[src/rtl/uart_console_pkg.sv]
// Shared definitions for the uart_console Wishbone console slave:
// transmit FSM encoding and 8N1 frame geometry.
package uart_console_pkg;

    typedef enum logic [1:0] {
        ST_IDLE  = 2'd0,
        ST_START = 2'd1,
        ST_DATA  = 2'd2,
        ST_STOP  = 2'd3
    } tx_state_e;

    localparam int UART_DATA_BITS  = 8;
    localparam int UART_FRAME_BITS = 10;

endpackage

[src/rtl/uart_console_fifo.sv]
// Synchronous FIFO between the Wishbone write port and the UART transmitter.
// Read data is the word at the read pointer; a pop advances past it.
module uart_console_fifo
    import uart_console_pkg::*;
#(
    parameter int WIDTH = UART_DATA_BITS,
    parameter int AW    = 4
) (
    input  logic             i_clk,
    input  logic             i_reset,
    input  logic             i_push,
    input  logic [WIDTH-1:0] i_data,
    input  logic             i_pop,
    output logic [WIDTH-1:0] o_data,
    output logic             o_empty,
    output logic [AW:0]      o_count
);

    localparam logic [AW:0] DEPTH = (AW+1)'(2**AW);

    logic [WIDTH-1:0] mem [2**AW];
    logic [AW-1:0]    wr_ptr;
    logic [AW-1:0]    rd_ptr;
    logic             full;
    logic             do_push;
    logic             do_pop;

    assign full    = (o_count == DEPTH);
    assign o_empty = (o_count == '0);
    assign do_push = i_push && !full;
    assign do_pop  = i_pop && !o_empty;
    assign o_data  = mem[rd_ptr];

    // NOTE: non-blocking assignments so every register samples pre-edge values.
    always_ff @(posedge i_clk) begin
        if (i_reset) begin
            wr_ptr  <= '0;
            rd_ptr  <= '0;
            o_count <= '0;
        end else begin
            if (do_push) wr_ptr <= wr_ptr + 1'b1;
            if (do_pop)  rd_ptr <= rd_ptr + 1'b1;
            case ({do_push, do_pop})
                2'b10:   o_count <= o_count + 1'b1;
                2'b01:   o_count <= o_count - 1'b1;
                default: o_count <= o_count;
            endcase
        end
    end

    // NOTE: storage is not reset; count and pointers alone define what is valid.
    always_ff @(posedge i_clk) begin
        if (do_push) mem[wr_ptr] <= i_data;
    end

endmodule

[src/rtl/uart_console.sv]
// Wishbone write-only console: bytes are queued in a FIFO and sent as 8N1 UART frames.
// Define UART_CONSOLE_SIM_PRINT_EN to echo every accepted byte to the simulator log.
module uart_console
    import uart_console_pkg::*;
#(
    parameter int CLKS_PER_BIT = 16,
    parameter int FIFO_AW      = 4
) (
    input  logic        i_clk,
    input  logic        i_reset,
    input  logic        i_wb_stb,
    input  logic [31:0] i_wb_data,
    output logic        o_wb_ack,
    output logic        o_wb_stall,
    output logic        o_uart_tx,
    output logic        o_tx_busy
);

    localparam int                BAUD_W      = $clog2(CLKS_PER_BIT);
    localparam logic [BAUD_W-1:0] BAUD_RELOAD = BAUD_W'(CLKS_PER_BIT - 1);
    localparam logic [FIFO_AW:0]  FIFO_DEPTH  = (FIFO_AW+1)'(2**FIFO_AW);
    localparam logic [2:0]        LAST_BIT    = 3'(UART_DATA_BITS - 1);

    tx_state_e         state;
    tx_state_e         state_next;
    logic [BAUD_W-1:0] baud;
    logic [BAUD_W-1:0] baud_next;
    logic [2:0]        bit_idx;
    logic [2:0]        bit_idx_next;
    logic [7:0]        shift;
    logic [7:0]        shift_next;
    logic              tx_next;
    logic              pop;
    logic              accept;
    logic              fifo_empty;
    logic [FIFO_AW:0]  fifo_count;
    logic [7:0]        fifo_rdata;
    logic              unused_ok;

    assign unused_ok  = &{1'b0, i_wb_data[31:8]};
    assign o_wb_stall = (fifo_count == FIFO_DEPTH);
    assign accept     = i_wb_stb && !o_wb_stall;
    assign o_tx_busy  = !fifo_empty || (state != ST_IDLE);

    uart_console_fifo #(
        .WIDTH (UART_DATA_BITS),
        .AW    (FIFO_AW)
    ) u_fifo (
        .i_clk   (i_clk),
        .i_reset (i_reset),
        .i_push  (accept),
        .i_data  (i_wb_data[7:0]),
        .i_pop   (pop),
        .o_data  (fifo_rdata),
        .o_empty (fifo_empty),
        .o_count (fifo_count)
    );

    always_ff @(posedge i_clk) begin
        if (i_reset) o_wb_ack <= 1'b0;
        else         o_wb_ack <= accept;
    end

    // NOTE: every output gets a default first, so no path infers a latch.
    always_comb begin
        state_next   = state;
        baud_next    = baud;
        bit_idx_next = bit_idx;
        shift_next   = shift;
        tx_next      = o_uart_tx;
        pop          = 1'b0;

        case (state)
            ST_IDLE: begin
                tx_next = 1'b1;
                if (!fifo_empty) begin
                    pop        = 1'b1;
                    shift_next = fifo_rdata;
                    tx_next    = 1'b0;
                    baud_next  = BAUD_RELOAD;
                    state_next = ST_START;
                end
            end
            ST_START: begin
                if (baud == '0) begin
                    baud_next    = BAUD_RELOAD;
                    tx_next      = shift[0];
                    shift_next   = shift >> 1;
                    bit_idx_next = '0;
                    state_next   = ST_DATA;
                end else begin
                    baud_next = baud - 1'b1;
                end
            end
            ST_DATA: begin
                if (baud == '0) begin
                    baud_next = BAUD_RELOAD;
                    if (bit_idx == LAST_BIT) begin
                        tx_next    = 1'b1;
                        state_next = ST_STOP;
                    end else begin
                        tx_next      = shift[0];
                        shift_next   = shift >> 1;
                        bit_idx_next = bit_idx + 1'b1;
                    end
                end else begin
                    baud_next = baud - 1'b1;
                end
            end
            ST_STOP: begin
                if (baud == '0) begin
                    // Chain straight into the next start bit when more bytes wait.
                    if (!fifo_empty) begin
                        pop        = 1'b1;
                        shift_next = fifo_rdata;
                        tx_next    = 1'b0;
                        baud_next  = BAUD_RELOAD;
                        state_next = ST_START;
                    end else begin
                        tx_next    = 1'b1;
                        state_next = ST_IDLE;
                    end
                end else begin
                    baud_next = baud - 1'b1;
                end
            end
            default: state_next = ST_IDLE;
        endcase
    end

    always_ff @(posedge i_clk) begin
        if (i_reset) begin
            state     <= ST_IDLE;
            baud      <= '0;
            bit_idx   <= '0;
            shift     <= '0;
            o_uart_tx <= 1'b1;
        end else begin
            state     <= state_next;
            baud      <= baud_next;
            bit_idx   <= bit_idx_next;
            shift     <= shift_next;
            o_uart_tx <= tx_next;
        end
    end

`ifdef UART_CONSOLE_SIM_PRINT_EN
    always_ff @(posedge i_clk) begin
        if (!i_reset && accept) $write("%c", i_wb_data[7:0]);
    end
`else
    // Console text only reaches the serial line.
`endif

endmodule

[config.mk]
export PLATFORM = asap7
export DESIGN_NAME = uart_console
export DESIGN_NICKNAME = d
export VERILOG_FILES = /design/src/rtl/uart_console_pkg.sv /design/src/rtl/uart_console_fifo.sv /design/src/rtl/uart_console.sv
export SDC_FILE = /design/constraint.sdc
export NUM_CORES = 1
export LEC_CHECK = 0
export ABC_AREA = 1
export BUFFER_PORTS_ARGS = -buffer_cell BUFx2_ASAP7_75t_R
export CORE_MARGIN = 1.2
export CORE_UTILIZATION = 50
export CORNER = TC
export CTS_CLUSTER_SIZE = 28
export DETAILED_ROUTE_END_ITERATION = 6
export GPL_TIMING_DRIVEN = 1
export PLACE_DENSITY_LB_ADDON = 0.15
export SYNTH_ARGS = -nofsm -noshare
export SYNTH_HDL_FRONTEND = slang
export SYNTH_SLANG_ARGS = --single-unit
[constraint.sdc]
# times in ps, capacitances in fF
create_clock -name i_clk -period 485 [get_ports i_clk]
set_input_delay 24.25 -clock i_clk [delete_from_list [all_inputs] [get_ports i_clk]]
set_output_delay 24.25 -clock i_clk [all_outputs]
set_load 10 [all_outputs]
[asap7_excerpts/config.mk]
# From asap7/config.mk (excerpt)
# The design's config.mk overrides what is set with ?=.
export DONT_USE_CELLS          = *x1p*_ASAP7* *xp*_ASAP7*
export DONT_USE_CELLS          += SDF* ICG*
export IO_PLACER_H             ?= M4
export IO_PLACER_V             ?= M5
export MIN_ROUTING_LAYER       ?= M2
export MIN_CLK_ROUTING_LAYER   ?= M4
export MAX_ROUTING_LAYER       ?= M7
[asap7_excerpts/tech.lef]
# From asap7/lef/asap7_tech_1x_201209.lef (excerpt)
LAYER M2
  TYPE ROUTING ;
  DIRECTION HORIZONTAL ;
  WIDTH 0.018 ;
  PITCH 0.045 0.036 ;
END M2
LAYER M3
  TYPE ROUTING ;
  DIRECTION VERTICAL ;
  PITCH 0.036 ;
  WIDTH 0.018 ;
END M3
LAYER M4
  TYPE ROUTING ;
  DIRECTION HORIZONTAL ;
  PITCH 0.048 ;
  WIDTH 0.024 ;
END M4
LAYER M5
  TYPE ROUTING ;
  DIRECTION VERTICAL ;
  PITCH 0.048 ;
  WIDTH 0.024 ;
END M5
LAYER M6
  TYPE ROUTING ;
  DIRECTION HORIZONTAL ;
  PITCH 0.064 ;
  WIDTH 0.032 ;
END M6
LAYER M7
  TYPE ROUTING ;
  DIRECTION VERTICAL ;
  PITCH 0.064 ;
  WIDTH 0.032 ;
  TYPE ROUTING ;
  DIRECTION VERTICAL ;
END M7
# From asap7/lef/asap7sc7p5t_28_R_1x_220121a.lef (excerpt)
SITE asap7sc7p5t
  CLASS CORE ;
  SIZE 0.054 BY 0.270 ;
END asap7sc7p5t
[asap7_excerpts/setRC.tcl]
# From asap7/setRC.tcl (excerpt)
# kohm/um and fF/um, for estimates until the routed wires are extracted.
set_layer_rc -layer M2 -resistance 4.62311E-02 -capacitance 1.84542E-01
set_layer_rc -layer M3 -resistance 3.63251E-02 -capacitance 1.53955E-01
set_layer_rc -layer M4 -resistance 2.03083E-02 -capacitance 1.89434E-01
set_layer_rc -layer M5 -resistance 1.93005E-02 -capacitance 1.71593E-01
set_layer_rc -layer M6 -resistance 1.18619E-02 -capacitance 1.76146E-01
set_layer_rc -layer M7 -resistance 1.25311E-02 -capacitance 1.47030E-01
set_wire_rc -signal -resistance 3.23151E-02 -capacitance 1.73323E-01
set_wire_rc -clock -resistance 5.13971E-02 -capacitance 1.44549E-01
[asap7_excerpts/cells.lib]
/* An excerpt, not the whole library; the values are those that the flow read. Cells: for some kinds
   of gate, the type with the most instances after synthesis (run 1). It also covers part of the
   worst setup path after synthesis (run 1). Some of that path's arcs have their delay table, with
   only the index points near the path's slews and loads. Where several tables fit an arc's edges,
   the slowest sets its delay; tables that set no delay on this path are left out. All files have
   the units and conditions of the first. Other cells, attributes and tables are omitted. */
/* asap7/lib/NLDM/asap7sc7p5t_AO_RVT_TT_nldm_211120.lib.gz */
library (asap7sc7p5t_AO_RVT_TT_nldm_211120) {
  delay_model : table_lookup;
  capacitive_load_unit (1,ff);
  leakage_power_unit : "1pW";
  time_unit : "1ps";
  voltage_unit : "1V";
  input_threshold_pct_fall : 50;
  input_threshold_pct_rise : 50;
  nom_temperature : 25;
  nom_voltage : 0.7;
  output_threshold_pct_fall : 50;
  output_threshold_pct_rise : 50;
  slew_lower_threshold_pct_fall : 10;
  slew_lower_threshold_pct_rise : 10;
  slew_upper_threshold_pct_fall : 90;
  slew_upper_threshold_pct_rise : 90;
  operating_conditions (PVT_0P7V_25C) {
    process : 1;
    temperature : 25;
    voltage : 0.7;
  }
  lu_table_template (delay_template_7x7_x1) {
    variable_1 : input_net_transition;
    variable_2 : total_output_net_capacitance;
  }
  cell (AOI21x1_ASAP7_75t_R) {
    area : 0.11664;
    pin (Y) {
      direction : output;
      function : "(!A1 * !B) + (!A2 * !B)";
      max_capacitance : 23.04;
      timing () {
        related_pin : "A2";
        timing_sense : negative_unate;
        timing_type : combinational;
        cell_rise (delay_template_7x7_x1) {
          index_1 ("10, 20, 40");
          index_2 ("2.88, 5.76, 11.52");
          values ( \
            "20.0967, 31.2791, 53.5571", \
            "22.8172, 33.9947, 56.2696", \
            "27.8388, 39.3208, 61.6117" \
          );
        }
      }
    }
    pin (A1) {
      direction : input;
      capacitance : 1.11252;
    }
    pin (A2) {
      direction : input;
      capacitance : 0.963289;
    }
    pin (B) {
      direction : input;
      capacitance : 1.13437;
    }
  }
}
/* asap7/lib/NLDM/asap7sc7p5t_OA_RVT_TT_nldm_211120.lib.gz */
library (asap7sc7p5t_OA_RVT_TT_nldm_211120) {
  lu_table_template (delay_template_7x7_x1) {
    variable_1 : input_net_transition;
    variable_2 : total_output_net_capacitance;
  }
  cell (OA21x2_ASAP7_75t_R) {
    area : 0.10206;
    leakage_power () {
      value : 177.822;
    }
    pin (Y) {
      direction : output;
      function : "(A1 * B) + (A2 * B)";
      max_capacitance : 92.16;
    }
    pin (A1) {
      direction : input;
      capacitance : 0.554684;
    }
    pin (A2) {
      direction : input;
      capacitance : 0.584891;
    }
    pin (B) {
      direction : input;
      capacitance : 0.572654;
    }
  }
  cell (OAI21x1_ASAP7_75t_R) {
    area : 0.11664;
    pin (Y) {
      direction : output;
      function : "(!A1 * !A2) + (!B)";
      max_capacitance : 46.08;
      timing () {
        related_pin : "B";
        timing_sense : negative_unate;
        timing_type : combinational;
        when : "(!A1 * A2)";
        cell_fall (delay_template_7x7_x1) {
          index_1 ("20, 40");
          index_2 ("0.72, 1.44, 2.88, 5.76");
          values ( \
            "12.418, 15.0063, 19.373, 27.5656", \
            "15.9785, 19.4435, 25.0625, 34.3845" \
          );
        }
      }
    }
    pin (A1) {
      direction : input;
      capacitance : 1.1124;
    }
    pin (A2) {
      direction : input;
      capacitance : 0.952497;
    }
    pin (B) {
      direction : input;
      capacitance : 1.25069;
    }
  }
}
/* asap7/lib/NLDM/asap7sc7p5t_SEQ_RVT_TT_nldm_220123.lib */
library (asap7sc7p5t_SEQ_RVT_TT_nldm_220123) {
  cell (DFFHQNx1_ASAP7_75t_R) {
    area : 0.2916;
    leakage_power () {
      value : 229.737;
    }
    pin (QN) {
      direction : output;
      function : "IQN";
      max_capacitance : 46.08;
    }
    pin (CLK) {
      direction : input;
      capacitance : 0.474736;
    }
    pin (D) {
      direction : input;
      capacitance : 0.558822;
    }
    ff (IQN,IQNN) {
      clocked_on : "CLK";
      next_state : "!D";
    }
  }
}
/* asap7/lib/NLDM/asap7sc7p5t_SIMPLE_RVT_TT_nldm_211120.lib.gz */
library (asap7sc7p5t_SIMPLE_RVT_TT_nldm_211120) {
  lu_table_template (delay_template_7x7_x1) {
    variable_1 : input_net_transition;
    variable_2 : total_output_net_capacitance;
  }
  cell (NAND2x1_ASAP7_75t_R) {
    area : 0.08748;
    leakage_power () {
      value : 91.2355;
    }
    pin (Y) {
      direction : output;
      function : "(!A) + (!B)";
      max_capacitance : 46.08;
    }
    pin (A) {
      direction : input;
      capacitance : 0.990183;
    }
    pin (B) {
      direction : input;
      capacitance : 0.990331;
    }
  }
  cell (NAND2x2_ASAP7_75t_R) {
    area : 0.1458;
    pin (Y) {
      direction : output;
      function : "(!A) + (!B)";
      max_capacitance : 92.16;
      timing () {
        related_pin : "A";
        timing_sense : negative_unate;
        timing_type : combinational;
        cell_rise (delay_template_7x7_x1) {
          index_1 ("10, 20, 40");
          index_2 ("2.88, 5.76");
          values ( \
            "14.9962, 20.89", \
            "18.69, 24.5359", \
            "25.2834, 32.0861" \
          );
        }
      }
    }
    pin (A) {
      direction : input;
      capacitance : 1.92205;
    }
    pin (B) {
      direction : input;
      capacitance : 2.03952;
    }
  }
  cell (NOR2x2_ASAP7_75t_R) {
    area : 0.1458;
    pin (Y) {
      direction : output;
      function : "(!A * !B)";
      max_capacitance : 92.16;
      timing () {
        related_pin : "A";
        timing_sense : negative_unate;
        timing_type : combinational;
        cell_fall (delay_template_7x7_x1) {
          index_1 ("20, 40, 80");
          index_2 ("1.44, 2.88");
          values ( \
            "13.5865, 16.426", \
            "18.053, 21.9103", \
            "24.284, 29.2631" \
          );
        }
      }
    }
    pin (A) {
      direction : input;
      capacitance : 1.93079;
    }
    pin (B) {
      direction : input;
      capacitance : 2.05083;
    }
  }
}
Cells and area after synthesis (run 1), for the excerpt's cell types
Instances and area: DFFHQNx1 (count 164, area 47.822 um^2); NAND2x1 (count 163, area 14.259 um^2); OA21x2 (count 136, area 13.880 um^2); AOI21x1 (count 48, area 5.599 um^2); OAI21x1 (count 35, area 4.082 um^2); NAND2x2 (count 18, area 2.624 um^2); NOR2x2 (count 1, area 0.146 um^2); types not in the excerpt (23) (count 314, area 28.198 um^2); total (count 879, area 116.611 um^2).

Worst setup path after synthesis (run 1), arc by arc
Ideal clock, no wire load.

Kind: register to register. Clock arrival at the launching flip-flop: 0.0 ps.

Arc by arc: DFFHQNx1 (pins CLK to QN, transitions rise to fall, input transition 0.0 ps, load 3.64 fF, arc delay 60.5 ps); NAND2x2 (pins A to Y, transitions fall to rise, input transition 39.8 ps, load 3.18 fF, arc delay 25.9 ps); NOR2x2 (pins A to Y, transitions rise to fall, input transition 27.5 ps, load 1.49 fF, arc delay 15.4 ps); AOI21x1 (pins A2 to Y, transitions fall to rise, input transition 14.9 ps, load 9.73 fF, arc delay 47.9 ps); NOR3x2 (pins B to Y, transitions rise to fall, input transition 89.1 ps, load 6.19 fF, arc delay 42.9 ps); FAx1 (pins CI to CON, transitions fall to rise, input transition 45.3 ps, load 1.58 fF, arc delay 38.2 ps); INVx1 (pins A to Y, transitions rise to fall, input transition 53.4 ps, load 3.38 fF, arc delay 29.5 ps); OAI21x1 (pins B to Y, transitions fall to rise, input transition 34.0 ps, load 1.25 fF, arc delay 14.5 ps); OAI21x1 (pins B to Y, transitions rise to fall, input transition 24.4 ps, load 2.27 fF, arc delay 18.7 ps); OAI21x1 (pins A2 to Y, transitions fall to rise, input transition 24.0 ps, load 0.99 fF, arc delay 16.1 ps); NAND2x1 (pins B to Y, transitions rise to fall, input transition 20.1 ps, load 1.01 fF, arc delay 11.4 ps); NOR2x1 (pins B to Y, transitions fall to rise, input transition 13.7 ps, load 0.56 fF, arc delay 10.0 ps).

Arrival time: 330.9 ps. Required time: 464.7 ps. Slack: 133.8 ps.

==> results of run 1 <==
## how the worst max path moves through the flow
stage | slack [ps] | to
floorplan | 134 | u_fifo.o_count[4]
global route | 77 | u_fifo.o_count[4]
global placement | 106 | u_fifo.o_count[4]
detailed placement | 100 | u_fifo.o_count[4]
CTS | 100 | u_fifo.o_count[4]
finish | 99 | u_fifo.o_count[4]
## Yosys cell counts, drive strengths merged, types with 4 or more instances
cell type / instances
INV: 46
OAI21: 35
OA21: 136
AOI211: 8
AOI21: 48
DFFHQN: 164
AO21: 113
OA211: 7
BUF: 54
NOR2: 36
AND3: 20
AND2: 16
OR3: 4
NAND2: 181
## metal layers
layer | wire length (um) | track usage, %
M7 | 0 | 0
M2 | 901 | 20.0
M3 | 1140 | 18.5
M4 | 132 | 1.73
M6 | 0 | 0
M5 | 40 | 1.97
## flip-flops by register name (all words and copies together), names as in the netlist, named ones only
name / flops
u_fifo.mem: 128
shift: 8
u_fifo.o_count: 5
baud: 4
u_fifo.rd_ptr: 4
u_fifo.wr_ptr: 4
bit_idx: 3
state: 2
o_uart_tx: 1
o_wb_ack: 1
## through the flow
| stage | cell area, sq um | utilization, % | setup slack [ps] | power, mW | hold slack [ps] |
|---|---|---|---|---|---|
| 6_report | 123 | 53.6 | 99.2 | 1.59 | 2.11 |
| 5_1_grt | 123 | 53.6 | 77.5 | 1.65 | 1.07 |
| 4_1_cts | 123 | 53.5 | 99.7 | 1.60 | 0.830 |
| 3_5_place_dp | 116 | 50.5 | 99.5 | 1.25 | 54.5 |
| 3_3_place_gp | 116 | 50.5 | 106 | 1.24 | 52.0 |
| 2_1_floorplan | 117 | - | 134 | 1.19 | 35.1 |
## kinds of logic after synthesis
family	after synthesis	synth area share (%)
adders and majority gates	1	0.175
DFF	164	41.0
buffers and inverters	100	6.29
AOI/OAI and AO/OA	350	31.0
and+or+nand+nor	264	21.6
## tightest hold or removal path: cells and delay by family
kind            cells  cell delay, ps
buf+inv             2              50
compound gates      1              31
## power by group
group	switching (mW)	total, mW	internal [mW]
logic	0.365	0.637	0.272
registers	0.0601	0.597	0.537
clock network	0.175	0.359	0.184
total	0.600	1.59	0.993
## area by class of cell
| cell class | instances | area, sq um |
|---|---|---|
| inverters | 46 | 2.04 |
| repair buffers | 31 | 2.41 |
| clock buffers | 19 | 3.88 |
| multi-input cells | 615 | 61.5 |
| clock inverters | 13 | 2.43 |
| fillers | 1127 | 107 |
| flip-flops and latches | 164 | 47.8 |
| well taps | 112 | 3.27 |
==> results.json, run 1 <==
{
  "outcome": "completed",
  "min_period_over_period_pct": 79.5,
  "drt_iter0_drc": 130,
  "die_x_um": 17.7,
  "synth_top_cell_by_area": "DFFHQNx1",
  "fin_tns_setup_ps": 0,
  "fin_nets": 911,
  "ys_seq_elements": 164,
  "yosysSeqAreaShare_pct": 41.0,
  "grt_max_degree": 65,
  "die_area_sq_um": 312,
  "hold_violations": 0,
  "vdd_drop_max_mv": 5.19,
  "post_cts_resized": 0,
  "synthesis.area_sq_um": 117,
  "n_antenna_cell": 0,
  "max_clock_freq_ghz": 2.59,
  "worstSetupPathDepth": 11,
  "drt_drc_violations_left": 0,
  "routabilityCongestion": 0.548,
  "crit_buf_inv": 1,
  "grt-ovfl-total": 0,
  "rsz0062_at_grt": "false",
  "r2r_setup_slack_ps": 99,
  "synth_area_leaders": "DFFHQNx1, NAND2x1, OA21x2",
  "vias": 7398,
  "crit_fanout": 10,
  "clk_latency_ps": 88,
  "max_stage_delay_ps": 69,
  "drive_above_1_share_pct": 28.5,
  "wire_per_inst_um": 2.22,
  "cp.arrival_ps": 456,
  "routed_via_density": 7.40,
  "r2r-end": "u_fifo.o_count[4]",
  "final_cell_count_no_fill": 1000,
  "synth_cell_types": 30,
  "fp.coreArea_sq_um": 230,
  "crit_slowest_cell": "DFFHQNx1",
  "grt_pass1_vias": 7044,
  "numCtsBuffers": 17,
  "cts-htree-levels": 4,
  "slew_headroom_pct": 20.9,
  "r2r_start": "u_fifo.o_count[0]",
  "p_per_area_mw_per_mm2": 12900,
  "synth_top_area_share_pct": 41.0,
  "min_path_cells": 3,
  "final_cell_mix": "NAND2x1, DFFHQNx1, OA21x2",
  "cts-root-buf": "BUFx4",
  "reg2regPathDepth": 11,
  "io_pins": 39,
  "worst_slew_pin_slew_ps": 253,
  "cp_cell_sequence": "NAND2x2 -> NOR2x2 -> AOI21x1 -> NOR3x2 -> FAx1 -> INVx1 -> OAI21x1 -> OAI21x1 -> OAI21x1 -> NAND2x1 -> NOR2x1",
  "slew_viol_final": 0,
  "ys_warn_count": 1,
  "final-setup-viol-count": 0,
  "die_h_um": 17.7,
  "antenna_left": 0,
  "async_flop_share_pct": 0,
  "rows": 56,
  "numPlacedInstances": 957,
  "path_clk_slew_ps": 19,
  "grt_pass1_wl_um": 3560,
  "drv_cap": 0,
  "dp_hpwl_um": 1410,
  "firstDrtPassIters": 4,
  "min_to": "u_fifo.mem[13][1]",
  "skew_ps": 8.37,
  "hp-class": "in -> reg",
  "clk_path_buf_depth": 2,
  "io_buffers": 14,
  "track_usage_pct": 8.72,
  "hold_start": "i_wb_data[1]",
  "leakage_nw": 114,
  "cp_top_family": "simple AND/OR/NAND/NOR gates",
  "cp_common_cell": "OAI21x1",
  "wirelength_um": 2220,
  "crit_type": "reg -> reg",
  "post-cts-setup-buffer-count": 0,
  "crit_required_ps": 555,
  "crit_path_start_kind": "flop",
  "synth_flop_cell": "DFFHQNx1",
  "syn_avg_cell_area_sq_um": 0.133,
  "layout_min_cycle_time_ps": 386,
  "clkSinkCount": 164,
  "netlist_instances": 879,
  "startpoint": "u_fifo.o_count[0]",
  "cts_hold_buffers": 9,
  "syn_nets": 915,
  "start_util_pct": 50.6,
  "syn2layout_area_growth_pct": 5.75,
  "endpoint_kind": "flop",
  "cts_tree": "done"
}
No activity file was read; power rests on OpenSTA's default activity.
==> run 2: changes to the inputs <==
==> constraint.sdc (replaced) <==
# times in ps, capacitances in fF
create_clock -name i_clk -period 370 [get_ports i_clk]
set_input_delay 18.5 -clock i_clk [delete_from_list [all_inputs] [get_ports i_clk]]
set_output_delay 18.5 -clock i_clk [all_outputs]
set_load 10 [all_outputs]
==> run 2 against run 1 <==
Against the previous run: flip-flop and latch count did not move; wire length fell by 1.4%; critical path depth did not move; maximum frequency rose by 12%; global-route usage fell by 0.13 points; final area rose by 1.3%; combinational power rose by 34%; sequential power rose by 32%; total power rose by 36%; final cell count rose by 1.6%; critical path type unchanged.
==> results.json, run 2 (synthesized netlist as in run 1, its figures left out) <==
{
  "cp.arrival_ps": 418,
  "p_clk_share_pct": 24.7,
  "max_stage_delay_ps": 66,
  "p_seq_share_pct": 36.2,
  "clk_latency_ps": 86,
  "rows": 56,
  "vias": 7501,
  "drt_drc_violations_left": 0,
  "combinationalPowerShare_pct": 39.1,
  "vdd_drop_max_mv": 5.35,
  "post_cts_resized": 0,
  "slew_headroom_pct": 58.2,
  "use_m4_pct": 1.75,
  "busiest_layer": "M2",
  "hp-class": "in -> reg",
  "fin_nets": 927,
  "die_h_um": 17.7,
  "cp_top_family": "simple AND/OR/NAND/NOR gates",
  "nFillCells": 1122,
  "grt_util_m2_pct": 20.2,
  "fin_tns_setup_ps": 0,
  "start_util_pct": 50.6,
  "hold_violations": 0,
  "outcome": "completed",
  "final-setup-viol-count": 0,
  "sw_frac_of_total_pct": 35.8,
  "regMostFlops": "u_fifo.mem",
  "power.switching_uw": 779,
  "cp_common_cell": "OAI21x1",
  "p_per_area_mw_per_mm2": 17400,
  "dp_slack_ps": 24.7,
  "worst_slew_pin_slew_ps": 134,
  "crit_path_start_kind": "flop",
  "wire_per_inst_um": 2.15,
  "post-cts-setup-buffer-count": 0,
  "leakage_nw": 117,
  "crit_required_ps": 443,
  "min_period_over_period_pct": 93.2,
  "slew_viol_final": 0,
  "p_int_mw": 1.40,
  "endpoint_kind": "flop",
  "syn2layout_area_growth_pct": 7.08,
  "cp_cell_sequence": "NAND2x1 -> NOR2x1 -> AOI21x1 -> NOR3x2 -> FAx1 -> INVx1 -> OAI21x1 -> OAI21x1 -> OAI21x1 -> NAND2x1 -> NOR2x1",
  "grt-ovfl-total": 0,
  "antenna_left": 0,
  "wirelength_um": 2190,
  "grt_pass1_wl_um": 3510,
  "fp.coreArea_sq_um": 230,
  "largest_reg_flops": 128,
  "crit_type": "reg -> reg",
  "firstDrtPassIters": 3,
  "drive_above_1_share_pct": 29.8,
  "rsz0062_at_grt": "false",
  "final_area_sq_um": 125,
  "wl_m2_um": 907,
  "dp_hpwl_um": 1410,
  "io_pins": 39,
  "skew_ps": 7.13,
  "routed_via_density": 7.38,
  "clkSinkCount": 164,
  "max_clock_freq_ghz": 2.90,
  "setup_ws_ps": 25.0,
  "final_cell_mix": "NAND2x1, DFFHQNx1, OA21x2",
  "crit_slowest_cell": "DFFHQNx1",
  "wl_m3_um": 1110,
  "crit_buf_inv": 1,
  "dpl_cell_area_sq_um": 117,
  "io_buffers": 14,
  "use_m3_pct": 18.0,
  "path_clk_slew_ps": 19,
  "top_regs": "u_fifo.mem x128, shift x8, u_fifo.o_count x5",
  "clk_path_buf_depth": 2,
  "layout_min_cycle_time_ps": 345,
  "crit_fanout": 6,
  "cts-htree-levels": 4,
  "track_usage_pct": 8.58,
  "n_antenna_cell": 0,
  "dr_wl_m4_um": 137,
  "routabilityCongestion": 0.551,
  "die_area_sq_um": 312,
  "cts-root-buf": "BUFx4",
  "die_x_um": 17.7,
  "numCtsBuffers": 17,
  "drv_cap": 0,
  "drt_iter0_drc": 92,
  "grt_max_degree": 55,
  "cts_tree": "done",
  "grt_pass1_vias": 6964
}
[run 2: changes by cell type in the layout (fill, tap and decap cells not counted), moves of 2 or more]
cell          change
BUFx24            +2
INVx6             +2
BUFx10            +4
BUFx3             +5
BUFx2             +9
CKINVDCx6p67      -3
INVx3             -2
[run 2: worst paths after layout]
path,startpoint,to,slack (ps),cells after the start
max,baud[0],u_fifo.o_count[4],25,11
min reg2reg,bit_idx[2],bit_idx[2],54,1
max reg2reg,baud[0],u_fifo.o_count[4],25,11
min,i_wb_data[0],u_fifo.mem[15][0],3,3
[run 2: layout make-up]
class                      instances  area [sq um]  share of cell area, %
tap                              112          3.27                   2.62
multi-input combinational        615          61.5                   49.2
sequential                       164          47.8                   38.3
inverter                          46          2.04                   1.63
clock buffer                      24          5.37                   4.30
timing repair buffer              47          3.85                   3.08
clock inverter                     8          1.05                  0.841
[run 2: stage by stage]
stage	hold slack (ps)	cells	power (mW)	util, %
global route	0.423	1016	2.24	54.2
floorplan	29.3	879	1.56	-
CTS	0.178	1014	2.18	54.2
global placement	51.9	964	1.64	50.8
finish	3.38	1016	2.17	54.2
detailed placement	53.3	964	1.65	50.8
[run 2: repair_timing]
action                                  4_1_cts  5_1_grt
hold buffers                                 18        2
hold endpoints to repair                    143        5
endpoints found under the setup margin        0        0
[run 2: power by group through the flow]
stage               registers [mW]  logic (mW)  clock network, mW
finish                       0.786       0.851              0.537
global route                 0.792       0.894              0.557
CTS                          0.787       0.853              0.541
detailed placement           0.805       0.847                  0
global placement             0.803       0.839                  0
floorplan                    0.793       0.770                  0
[run 2: worst register-to-register path: stages (launching register included)]
cell,delay [ps]
DFFHQNx1,66
NAND2x1,36
NOR2x1,25
AOI21x1,29
NOR3x2,31
FAx1,38
INVx1,31
OAI21x1,17
OAI21x1,20
OAI21x1,17
NAND2x1,12
NOR2x1,13
[run 2: layer usage]
metal | vias up | share of wire [%]
M1 | 2966 | -
M2 | 4217 | 41
M3 | 295 | 51
M4 | 23 | 6.3
M5 | 0 | 1.2
M6 | 0 | 0
M7 | - | 0
==> run 3: changes to the inputs <==
--- a/config.mk
+++ b/config.mk
@@ -7,13 +7,14 @@
 export LEC_CHECK = 0
 export ABC_AREA = 1
 export BUFFER_PORTS_ARGS = -buffer_cell BUFx2_ASAP7_75t_R
-export CORE_MARGIN = 1.2
-export CORE_UTILIZATION = 50
+export CORE_MARGIN = 1
+export CORE_UTILIZATION = 61
 export CORNER = TC
 export CTS_CLUSTER_SIZE = 28
 export DETAILED_ROUTE_END_ITERATION = 6
 export GPL_TIMING_DRIVEN = 1
 export PLACE_DENSITY_LB_ADDON = 0.15
+export SETUP_SLACK_MARGIN = 20.0
 export SYNTH_ARGS = -nofsm -noshare
 export SYNTH_HDL_FRONTEND = slang
 export SYNTH_SLANG_ARGS = --single-unit
==> run 3 against run 2 <==
Against the previous run: non-clock buffer count grew 3; die area shrank 20%; global-route usage grew 2.2 points; largest cell class unchanged; wire length shrank 1.5%; final cell count shrank 0.89%; via count grew 1.5%; clock power shrank 5.4%; first-iteration DRC count grew 100%; largest power group unchanged; highest routed layer unchanged; sequential share of layout area grew 0.17 points; flip-flop and latch count is the same; hold slack gained 0.94 ps.
==> results.json, run 3 (synthesized netlist as in run 1, its figures left out) <==
{
  "crit_required_ps": 447,
  "die_h_um": 15.8,
  "worst_slew_pin_slew_ps": 181,
  "vias": 7613,
  "cp_top_family": "simple AND/OR/NAND/NOR gates",
  "outcome": "completed",
  "p_per_area_mw_per_mm2": 17300,
  "start_util_pct": 62.7,
  "numPlacedInstances": 951,
  "grt_pass1_wl_um": 3450,
  "die_x_um": 15.8,
  "cts-htree-levels": 4,
  "dr_wl_m4_um": 182,
  "vdd_drop_max_mv": 4.94,
  "grt_pass1_vias": 6978,
  "path_clk_slew_ps": 17,
  "reg2regPathDepth": 10,
  "wire_per_inst_um": 2.14,
  "rows": 50,
  "r2r_setup_slack_ps": 34,
  "numCtsBuffers": 17,
  "drive_above_1_share_pct": 30.1,
  "r2r-end": "u_fifo.o_count[2]",
  "wl_m3_um": 1100,
  "largest_reg_flops": 128,
  "total_power_mw": 2.15,
  "min_to": "u_fifo.mem[12][6]",
  "n_antenna_cell": 0,
  "dp_slack_ps": 15.8,
  "layout_min_cycle_time_ps": 336,
  "max_stage_delay_ps": 72,
  "cp.arrival_ps": 412,
  "fp.coreArea_sq_um": 186,
  "drv_cap": 0,
  "dpl_cell_area_sq_um": 116,
  "clk_path_buf_depth": 2,
  "rsz0062_at_grt": "true",
  "drt_drc_violations_left": 0,
  "min_period_over_period_pct": 90.8,
  "startpoint": "state[0]",
  "die_area_sq_um": 250,
  "nFillCells": 917,
  "slew_viol_final": 0,
  "clkSinkCount": 164,
  "crit_fanout": 8,
  "cts_tree": "done",
  "final-setup-viol-count": 0,
  "crit_path_start_kind": "flop",
  "wl_m2_um": 832,
  "slew_headroom_pct": 43.4,
  "clk_latency_ps": 86,
  "regMostFlops": "u_fifo.mem",
  "fin_tns_setup_ps": 0,
  "crit_type": "reg -> reg",
  "io_buffers": 14,
  "firstDrtPassIters": 4,
  "wirelength_um": 2150,
  "cp_cell_sequence": "AND2x4 -> AOI21x1 -> NOR3x2 -> FAx1 -> INVx1 -> BUFx3 -> NOR2x1 -> NOR2x1 -> OAI21x1 -> AOI21x1",
  "r2r_start": "state[0]",
  "io_pins": 39,
  "syn2layout_area_growth_pct": 6.60,
  "dp_hpwl_um": 1400,
  "final_cell_mix": "NAND2x1, DFFHQNx1, OA21x2",
  "antenna_left": 0,
  "leakage_nw": 116,
  "min_path_cells": 3,
  "skew_ps": 6.42,
  "track_usage_pct": 10.8,
  "final_area_sq_um": 124,
  "final_cell_count_no_fill": 1007,
  "routed_via_density": 7.56,
  "crit_slowest_cell": "DFFHQNx1",
  "grt_max_degree": 53,
  "crit_buf_inv": 2,
  "top_layer": "M5",
  "fin_nets": 930,
  "endpoint_kind": "flop",
  "top_regs": "u_fifo.mem x128, shift x8, u_fifo.o_count x5",
  "cts-root-buf": "BUFx4",
  "routabilityCongestion": 0.560,
  "setup_ws_ps": 34.0,
  "max_clock_freq_ghz": 2.98,
  "hp-class": "in -> reg",
  "grt-ovfl-total": 0,
  "drt_iter0_drc": 188,
  "hold_violations": 0,
  "hold_start": "i_wb_data[6]"
}
[run 3: changes by cell type in the layout (fill, tap and decap cells not counted), sizes merged]
cell	change
BUF	+5
INV	-2
[run 3: routing by layer]
layer | track usage, % | vias to the layer above
M4 | 2.05 | 40
M7 | 0 | -
M6 | 0 | 0
M1 | - | 2970
M5 | 2.50 | 0
M3 | 22.6 | 391
M2 | 25.3 | 4212
[run 3: final cells by class]
type                       instances  area [sq um]  area share (%)
multi-input combinational        615          61.6            49.5
sequential                       164          47.8            38.5
clock buffer                      26          5.19            4.18
timing repair buffer              50          3.91            3.14
tap                              100          2.92            2.35
inverter                          46          2.04            1.64
clock inverter                     6         0.831           0.669
[run 3: worst max path at each step]
stage | slack [ps] | cells after the start | to
after floorplan | 22 | 11 | u_fifo.o_count[4]
after global placement | 27 | 11 | u_fifo.o_count[4]
after detailed placement | 16 | 11 | u_fifo.o_count[4]
after CTS | 29 | 10 | u_fifo.o_count[4]
after global routing | 20 | 11 | u_fifo.o_count[4]
final | 34 | 10 | u_fifo.o_count[2]
[run 3: through the flow]
step           hold slack (ps)  util [%]
2_1_floorplan             29.3         -
3_3_place_gp              52.5      62.6
3_5_place_dp              52.5      62.6
4_1_cts                  0.695      66.7
5_1_grt                   2.01      66.9
6_report                  4.32      66.9
[run 3: where the power goes]
part | leakage [nW] | internal, mW | switching [mW]
logic | 72.1 | 0.371 | 0.487
registers | 35.8 | 0.705 | 0.0794
clock network | 8.51 | 0.299 | 0.209
total | 116 | 1.38 | 0.776
[run 3: tightest hold or removal path, cell delays in order]
cell	delay, ps
BUFx2	15
BUFx2	37
OA21x2	32
[run 3: timing repair]
action / 4_1_cts / 5_1_grt
cloned: 0 / 0
setup buffers: 1 / 1
endpoints found under the hold margin: 144 / 5
endpoints found under the setup margin: 1 / 1
pin swaps: 2 / 0
hold buffers: 20 / 2
gates resized for setup: 0 / 1
